<file path="src/rtl/cpu_pkg.sv">
// Shared CPU definitions: fetch-stage states, reset PC default and instruction
// field positions used by both the fetch stage and the decode control unit.
package cpu_pkg;

    localparam int INSTR_W = 32;
    localparam logic [31:0] RESET_PC_DEFAULT = 32'h0000_0000;
    localparam logic [INSTR_W-1:0] NOP = 32'h0000_0000;

    // Opcode field of an instruction word, decoded by the control unit.
    localparam int OPC_MSB = 31;
    localparam int OPC_LSB = 26;

    typedef enum logic [1:0] {
        FETCH = 2'd0,
        HOLD  = 2'd1,
        DROP  = 2'd2
    } fetch_state_t;

endpackage

</file>
<file path="src/rtl/next_pc_sel.sv">
// Next-PC priority selection: sequential PC+4, EX-stage branch target and
// ID-stage jump target, plus the flag telling the fetch stage to redirect.
module next_pc_sel
    import cpu_pkg::*;
#(
    parameter int ADDR_W = 32
) (
    input  logic [ADDR_W-1:0] pc,
    input  logic [ADDR_W-1:0] id_pc4,
    input  logic              branch_taken,
    input  logic [ADDR_W-1:0] branch_target,
    input  logic              jump,
    input  logic [25:0]       jump_index,
    input  logic              id_valid,
    input  logic              stall,
    output logic [ADDR_W-1:0] pc_plus4,
    output logic [ADDR_W-1:0] redirect_pc,
    output logic              redirect
);

    logic jump_go;

    // A branch resolved in EX is older than the jump in ID, so it wins.
    always_comb begin
        pc_plus4    = pc + ADDR_W'(4);
        jump_go     = jump && id_valid && !stall && !branch_taken;
        redirect    = branch_taken || jump_go;
        redirect_pc = {id_pc4[ADDR_W-1:28], jump_index, 2'b00};
        if (branch_taken) begin
            redirect_pc = {branch_target[ADDR_W-1:2], 2'b00};
        end
    end

endmodule

</file>
<file path="src/rtl/instr_fetch_stage.sv">
// Instruction fetch stage: owns the PC, keeps one request outstanding to
// instruction memory and fills the IF/ID register with a one-entry skid buffer.
module instr_fetch_stage
    import cpu_pkg::*;
#(
    parameter int                ADDR_W   = 32,
    parameter logic [ADDR_W-1:0] RESET_PC = RESET_PC_DEFAULT
) (
    input  logic              clk,
    input  logic              rst_n,
    output logic              imem_req,
    output logic [ADDR_W-1:0] imem_addr,
    input  logic              imem_ack,
    input  logic [31:0]       imem_rdata,
    input  logic              stall,
    input  logic              branch_taken,
    input  logic [ADDR_W-1:0] branch_target,
    input  logic              jump,
    input  logic [25:0]       jump_index,
    output logic [ADDR_W-1:0] pc,
    output logic              id_valid,
    output logic [31:0]       id_instr,
    output logic [ADDR_W-1:0] id_pc4
);

    fetch_state_t        state_q, state_d;
    logic [ADDR_W-1:0]   pc_q, pc_d;
    logic [ADDR_W-1:0]   drop_addr_q, drop_addr_d;
    logic                id_valid_q, id_valid_d;
    logic [INSTR_W-1:0]  id_instr_q, id_instr_d;
    logic [ADDR_W-1:0]   id_pc4_q, id_pc4_d;
    logic [INSTR_W-1:0]  skid_instr_q, skid_instr_d;
    logic [ADDR_W-1:0]   skid_pc4_q, skid_pc4_d;

    logic                handshake;
    logic                redirect;
    logic [ADDR_W-1:0]   redirect_pc;
    logic [ADDR_W-1:0]   pc_plus4;

    next_pc_sel #(.ADDR_W(ADDR_W)) u_next_pc_sel (
        .pc            (pc_q),
        .id_pc4        (id_pc4_q),
        .branch_taken  (branch_taken),
        .branch_target (branch_target),
        .jump          (jump),
        .jump_index    (jump_index),
        .id_valid      (id_valid_q),
        .stall         (stall),
        .pc_plus4      (pc_plus4),
        .redirect_pc   (redirect_pc),
        .redirect      (redirect)
    );

    // While DROP waits out a wrong-path response the pc register already holds
    // the new target, so the bus keeps presenting the old address.
    assign imem_req  = rst_n && (state_q != HOLD);
    assign imem_addr = (state_q == DROP) ? drop_addr_q : pc_q;
    assign handshake = imem_req && imem_ack;

    always_comb begin
        state_d      = state_q;
        pc_d         = pc_q;
        drop_addr_d  = drop_addr_q;
        id_valid_d   = id_valid_q;
        id_instr_d   = id_instr_q;
        id_pc4_d     = id_pc4_q;
        skid_instr_d = skid_instr_q;
        skid_pc4_d   = skid_pc4_q;

        if (redirect) begin
            pc_d       = redirect_pc;
            id_valid_d = 1'b0;
            unique case (state_q)
                FETCH: begin
                    if (!handshake) begin
                        state_d     = DROP;
                        drop_addr_d = pc_q;
                    end
                end
                HOLD:    state_d = FETCH;
                DROP:    state_d = handshake ? FETCH : DROP;
                default: state_d = FETCH;
            endcase
        end else begin
            unique case (state_q)
                FETCH: begin
                    if (handshake) begin
                        pc_d = pc_plus4;
                        if (!stall || !id_valid_q) begin
                            id_valid_d = 1'b1;
                            id_instr_d = imem_rdata;
                            id_pc4_d   = pc_plus4;
                        end else begin
                            skid_instr_d = imem_rdata;
                            skid_pc4_d   = pc_plus4;
                            state_d      = HOLD;
                        end
                    end else if (!stall) begin
                        id_valid_d = 1'b0;
                    end
                end
                HOLD: begin
                    if (!stall) begin
                        id_valid_d = 1'b1;
                        id_instr_d = skid_instr_q;
                        id_pc4_d   = skid_pc4_q;
                        state_d    = FETCH;
                    end
                end
                DROP: begin
                    if (!stall) begin
                        id_valid_d = 1'b0;
                    end
                    if (handshake) begin
                        state_d = FETCH;
                    end
                end
                default: state_d = FETCH;
            endcase
        end
    end

    always_ff @(posedge clk) begin
        if (!rst_n) begin
            state_q      <= FETCH;
            pc_q         <= RESET_PC;
            drop_addr_q  <= RESET_PC;
            id_valid_q   <= 1'b0;
            id_instr_q   <= NOP;
            id_pc4_q     <= '0;
            skid_instr_q <= NOP;
            skid_pc4_q   <= '0;
        end else begin
            state_q      <= state_d;
            pc_q         <= pc_d;
            drop_addr_q  <= drop_addr_d;
            id_valid_q   <= id_valid_d;
            id_instr_q   <= id_instr_d;
            id_pc4_q     <= id_pc4_d;
            skid_instr_q <= skid_instr_d;
            skid_pc4_q   <= skid_pc4_d;
        end
    end

    assign pc       = pc_q;
    assign id_valid = id_valid_q;
    assign id_instr = id_instr_q;
    assign id_pc4   = id_pc4_q;

endmodule

</file>
<file path="config.mk">
export PLATFORM = ihp-sg13g2
export DESIGN_NAME = instr_fetch_stage
export DESIGN_NICKNAME = d
export VERILOG_FILES = /design/src/rtl/cpu_pkg.sv /design/src/rtl/next_pc_sel.sv /design/src/rtl/instr_fetch_stage.sv
export SDC_FILE = /design/constraint.sdc
export NUM_CORES = 1
export LEC_CHECK = 0
export ABC_AREA = 0
export BUFFER_PORTS_ARGS = -buffer_cell sg13g2_buf_2
export CAP_MARGIN = 5
export CORE_UTILIZATION = 57
export DETAILED_ROUTE_END_ITERATION = 10
export PLACE_DENSITY = 0.8
export SYNTH_ARGS = -nofsm -noshare
export SYNTH_HDL_FRONTEND = slang
export SYNTH_HIERARCHICAL = 1
export SYNTH_SLANG_ARGS = --single-unit
</file>
<file path="constraint.sdc">
create_clock -name clk -period 2.1 [get_ports clk]
set_input_delay 0.105 -clock clk [delete_from_list [all_inputs] [get_ports clk]]
set_output_delay 0.105 -clock clk [all_outputs]
set_load 0.02 [all_outputs]
</file>
; ---- Word level (Yosys, flattened, before mapping)
; Cells that the tools add are included.
[word_totals]
regBits = 195
input_bits = 96
out_inout_bits = 130
wordCells = 74
[classes]
add_sub_neg = 1
n_eq_ne = 12
muxes = 27
bitwise = 4
reduce_logical = 22
[op_table]
columns = operator, count
row1 = $mux 32, 11
row2 = $pmux 32 s2, 2
row3 = $add 32x3->32 const B, 1
row4 = $ne 3x3->1 const B, 6
row5 = $mux 2, 7
row6 = $reduce_and 5->1, 2
row7 = $ne 2x2->1 const B, 3
row8 = $pmux 2 s3, 1
row9 = $reduce_and 3->1, 2
row10 = $reduce_bool 2->1, 3
row11 = $logic_and 1x1->1, 5
row12 = $mux 1, 4
row13 = $not 1->1, 4
row14 = $pmux 2 s2, 1
row15 = $reduce_and 4->1, 1
row16 = $logic_not 1->1, 3
row17 = $pmux 1 s3, 1
row18 = $reduce_bool 3->1, 1
row19 = $eq 2x1->1 const B, 1
row20 = $eq 2x2->1 const B, 1
row21 = $logic_not 2->1, 1
row22 = $logic_or 1x1->1, 2
row23 = $ne 2x1->1 const B, 1
row24 = $reduce_and 2->1, 1
row25 = $reduce_or 2->1, 1

; ---- Longest topological paths before layout
[depth]
ltp_word = 6
ltp_mapped = 11
mapped_depth_nobuf = 7

; ---- Modules after synthesis
; Netlist, hierarchy kept.
[modules_own_cells]
columns = mod, instances, cells_per_inst, area_each_um2, seq_area_each_um2
row1 = instr_fetch_stage, 1, 986, 19299.7, 9552.8
row2 = next_pc_sel, 1, 117, 1538.6, 0.0

; ---- Worst setup path before layout
; No wires, ideal clock.
[synth_path]
path_type = reg-to-reg
from = register pc_q[3] (netlist: pc[3])
to = register id_pc4_q[21] (netlist: id_pc4[21])
setup_time_ps = 127
t_arrival_ps = 1409
t_required_ps = 1973
slack_ps = 564
path_stages_with_launch = 9
n_path_buf = 1
period_less_slack_ps = 1536
path_cell_list = dfrbpq_1 -> nand4_1 -> buf_4 -> nor4_2 -> nand4_1 -> xnor2_1 -> mux2_1 -> nand4_1 -> o21ai_1
[synth_between]
elab_chain_cells = 4
[synth_rtl]
columns = item, line_no
row1 = "start, declared", instr_fetch_stage.sv:27  ; logic [ADDR_W-1:0] pc_q, pc_d;
row2 = "start signal, assigned", instr_fetch_stage.sv:135  ; pc_q <= pc_d;
row3 = $add 32x3->32, next_pc_sel.sv:25  ; pc_plus4 = pc + ADDR_W'(4);
row4 = named net pc_plus4[21], instr_fetch_stage.sv:38  ; logic [ADDR_W-1:0] pc_plus4;
row5 = $mux 32, instr_fetch_stage.sv:89  ; if (!stall || !id_valid_q) begin
row6 = $mux 32, instr_fetch_stage.sv:87  ; if (handshake) begin
row7 = $pmux 32 s2, instr_fetch_stage.sv:85  ; unique case (state_q)
row8 = "end signal, assigned", instr_fetch_stage.sv:139  ; id_pc4_q <= id_pc4_d;
row9 = "end, declared", instr_fetch_stage.sv:31  ; logic [ADDR_W-1:0] id_pc4_q, id_pc4_d;
; The timed path passes the listed nets, and every way through them passes these cells. The select of a mux whose other input is x is not followed.
; A chain may end at the register's enable or synchronous reset.

; ---- Final worst setup path
[layout_path]
from = register pc_q[4] (netlist: pc[4])
to = register id_pc4_q[20] (netlist: id_pc4[20])
; Same word-level chain as after synthesis.

==> results.py <==
metrics = {
    "outcome": {
        "status": "complete, but fails checks",
        "violations": "max-fanout violations",
    },
    "sta": {
        "max_freq_mhz": 518,
        "grt_setup_unrepaired": "false",
        "relSlewSlack": 0.826,
        "fin_worst_skew_ns": 0.00946,
        "setup_violations": 0,
        "hold_viol_final": 0,
        "layout_setup_ws_ns": 0.170,
        "drv_fanout": 1,
        "fin_crit_sh": 0.919,
        "maxSlewViolCount": 0,
        "worst_slew_pin_slew_ns": 0.437,
        "fin_setup_tns_ns": 0,
        "finalCriticalPeriod_ns": 1.93,
    },
    "drt": {
        "drt-metal2-wl_mm": 23.1,
        "drtIter0Drc": 583,
        "remaining_drc_errors": 0,
        "drt_pre_antenna_iters": 5,
        "route.metal3.wl_mm": 17.7,
        "drt_wl_total_mm": 42.5,
        "wl_per_cell_um": 25.6,
        "viasPerCell": 5.64,
        "wl_metal4_mm": 1.71,
        "drtAntennaViolNets": 0,
        "vias": 9363,
    },
    "logic_synthesis": {
        "yosys_warnings": 4,
        "synth_area_leader_cell": "dfrbpq_1",
        "netlist_top_cells_area": "dfrbpq_1, mux2_1, a21oi_2, nand4_1, nand2_1",
        "yosysTopAreaCellShare": 0.458,
        "syn_area_per_cell_um2": 18.9,
        "ys_seq_area_frac": 0.458,
        "syn-instance-count": 1103,
        "ys_seq_elements": 195,
        "netlist_area_mm2": 0.0208,
        "synth.distinct_cells": 34,
    },
    "clocking": {
        "ctsRootBufferMaster": "buf_8",
        "ctsLongestPathBuffers": 3,
        "cts_resized": 0,
        "cts_buffers": 49,
        "htreeDepth": 5,
        "path_clk_slew_ns": 0.03,
        "clock_sinks": 195,
        "cts_tree": "done",
        "worstSkewPairLatency_ns": 0.38,
    },
    "global_route": {
        "grt_max_degree": 17,
        "grt_pass1_wl_mm": 65.8,
        "track_usage": 0.109,
        "grt_pass1_vias": 9606,
        "grt_remaining_overflow": 0,
        "antenna_found_initial": 0,
    },
    "power": {
        "swShare": 0.181,
        "intPower_mw": 7.90,
        "p_clk_frac": 0.353,
        "p_total_mw": 9.65,
        "switchingPower_mw": 1.75,
        "ir_worst_vdd_mv": 7.87,
        "leakagePower_nw": 814,
        "powerDensity_mw_per_mm2": 373,
        "p_comb_frac": 0.102,
        "seqPwrFrac": 0.545,
    },
    "floorplanning": {
        "die_w_um": 226,
        "ios": 226,
        "die_area_mm2": 0.0512,
        "start_util": 0.579,
        "nWellTaps": 0,
        "die_h_um": 226,
        "row_count": 50,
        "core_mm2": 0.0360,
    },
    "placed_design": {
        "place.port_buffers": 223,
        "dpl.hpwl_mm": 33.3,
        "dp_slack_ns": 0.212,
        "gp_routability_congestion": 0.525,
    },
    "critical_path": {
        "setup.worst_path.start_class": "flip-flop",
        "arrival_ns": 2.18,
        "endpoint": "id_pc4[20]",
        "reg2reg_depth": 9,
        "ff2ff_setup_slack_ns": 0.17,
        "reg2reg_from": "pc[4]",
        "startpoint": "pc[4]",
        "crit_type": "flip-flop to flip-flop",
        "rr_endpoint": "id_pc4[20]",
        "required_ns": 2.35,
        "cp-end-kind": "flip-flop",
        "path_max_fanout": 7,
    },
    "run": {
        "maxCapViolCount": 0,
    },
    "layout": {
        "drive_above_1_share": 0.240,
        "n_antenna_cell": 0,
        "layout-area-overhead-vs-synth_pct": 24.1,
        "layout.nets": 1754,
    },
    "hold_path": {
        "worstHoldPathType": "primary input to flip-flop",
    },
}
[per-stage QoR]
step	instance area, µm²	cells	util	hold slack (ns)
4_1_cts	25900	1659	0.718	0.0991
3_5_place_dp	23800	1572	0.660	0.283
5_1_grt	25900	1659	0.718	0.111
6_report	25900	1659	0.718	0.133
2_1_floorplan	22300	1298	-	0.194
3_3_place_gp	23800	1572	0.660	0.279
[cell families (layout without fill, tap and decap cells)]
| group | after synthesis | count (layout) | synth area share |
|---|---|---|---|
| muxes | 190 | 190 | 0.165 |
| AOI/OAI and AO/OA | 134 | 134 | 0.0754 |
| other | 2 | 197 | 0.000697 |
| buffers and inverters | 106 | 467 | 0.0821 |
| and+or+nand+nor | 447 | 447 | 0.198 |
| xor gates and xnor gates | 29 | 29 | 0.0202 |
| DFF | 195 | 195 | 0.458 |
[Yosys cell counts (all sizes together)]
library cell and n:
and2 39, tiehi 1, or2 2, nor3 36, nor2 36, inv 4
buf 102, xnor2 23, a22oi 1, nand2b 68, a21oi 67, and4 5
nand2 135, nand3 10, o21ai 66, and3 3, dfrbpq 195, nand4 78
xor2 6, mux2 190, nor2b 33, nor4 1, tielo 1, nand3b 1
[power groups by stage]
stage / registers, mW / logic, mW / clock network [mW]
CTS: 5.26 / 0.982 / 3.45
global placement: 5.31 / 0.914 / 0
finish: 5.26 / 0.984 / 3.40
global route: 5.27 / 1.07 / 3.61
floorplan: 5.35 / 0.591 / 0
detailed placement: 5.31 / 0.934 / 0
[layer usage]
layer,share of wire,GRT usage,vias up
Metal1,-,-,4895
Metal2,0.54,0.284,4193
Metal3,0.42,0.163,271
Metal4,0.040,0.00248,4
Metal5,0.00033,0,-
[flip-flops by register name, indices dropped and copies added, names as in the netlist]
name	cells
drop_addr_q	32
id_instr	32
id_pc4	32
id_valid	1
pc	32
skid_instr_q	32
skid_pc4_q	32
state_q	2
[worst max-delay path, stage by stage (launching register included)]
cell and delay (ns):
dfrbpq_1 0.26, nand4_1 0.14, buf_1 0.17, nor4_2 0.41, buf_1 0.18, nand3_1 0.10, xnor2_1 0.18, mux2_1 0.16
nand4_1 0.14, o21ai_1 0.06
[repair_timing]
item / 4_1_cts / 5_1_grt
hold buffers: 35 / 0
endpoints found under the setup margin: 0 / 0
setup buffers: 0 / 0
hold endpoints to repair: 36 / 0
[layout make-up]
type	count	area (µm²)
clock inverter	3	16.3
clock buffer	49	1500
sequential	195	9550
inverter	4	27.2
multi-input combinational	800	9560
fill	1628	10200
tie	197	1430
timing repair buffer	411	3770
[worst min path at each step]
stage,start,endpoint,slack [ns],cells after the start
3_5_place_dp,imem_rdata[6],skid_instr_q[6],0.28,3
4_1_cts,branch_target[10],pc[10],0.1,5
5_1_grt,branch_target[22],pc[22],0.11,5
6_report,branch_target[24],pc[24],0.13,5
2_1_floorplan,stall,state_q[0],0.19,2
3_3_place_gp,imem_rdata[2],skid_instr_q[2],0.28,3
[placed cells by master, fill, tap and decap left out, types with 2 or more instances in the layout]
cell	count
buf_8	36
and3_1	3
tielo	2
buf_16	16
nand2b_1	67
nor2_1	35
nor2b_1	33
a21oi_2	65
or2_1	2
dfrbpq_1	195
xnor2_1	23
nand4_1	78
mux2_1	190
o21ai_1	66
and2_1	39
dlygate4sd3_1	35
nand2_2	45
nand3_1	10
buf_1	142
tiehi	195
a21oi_1	2
xor2_1	6
nand2_1	90
and4_1	5
buf_2	231
nor3_1	35
inv_1	6
No activity file was read; power rests on OpenSTA's default activity.
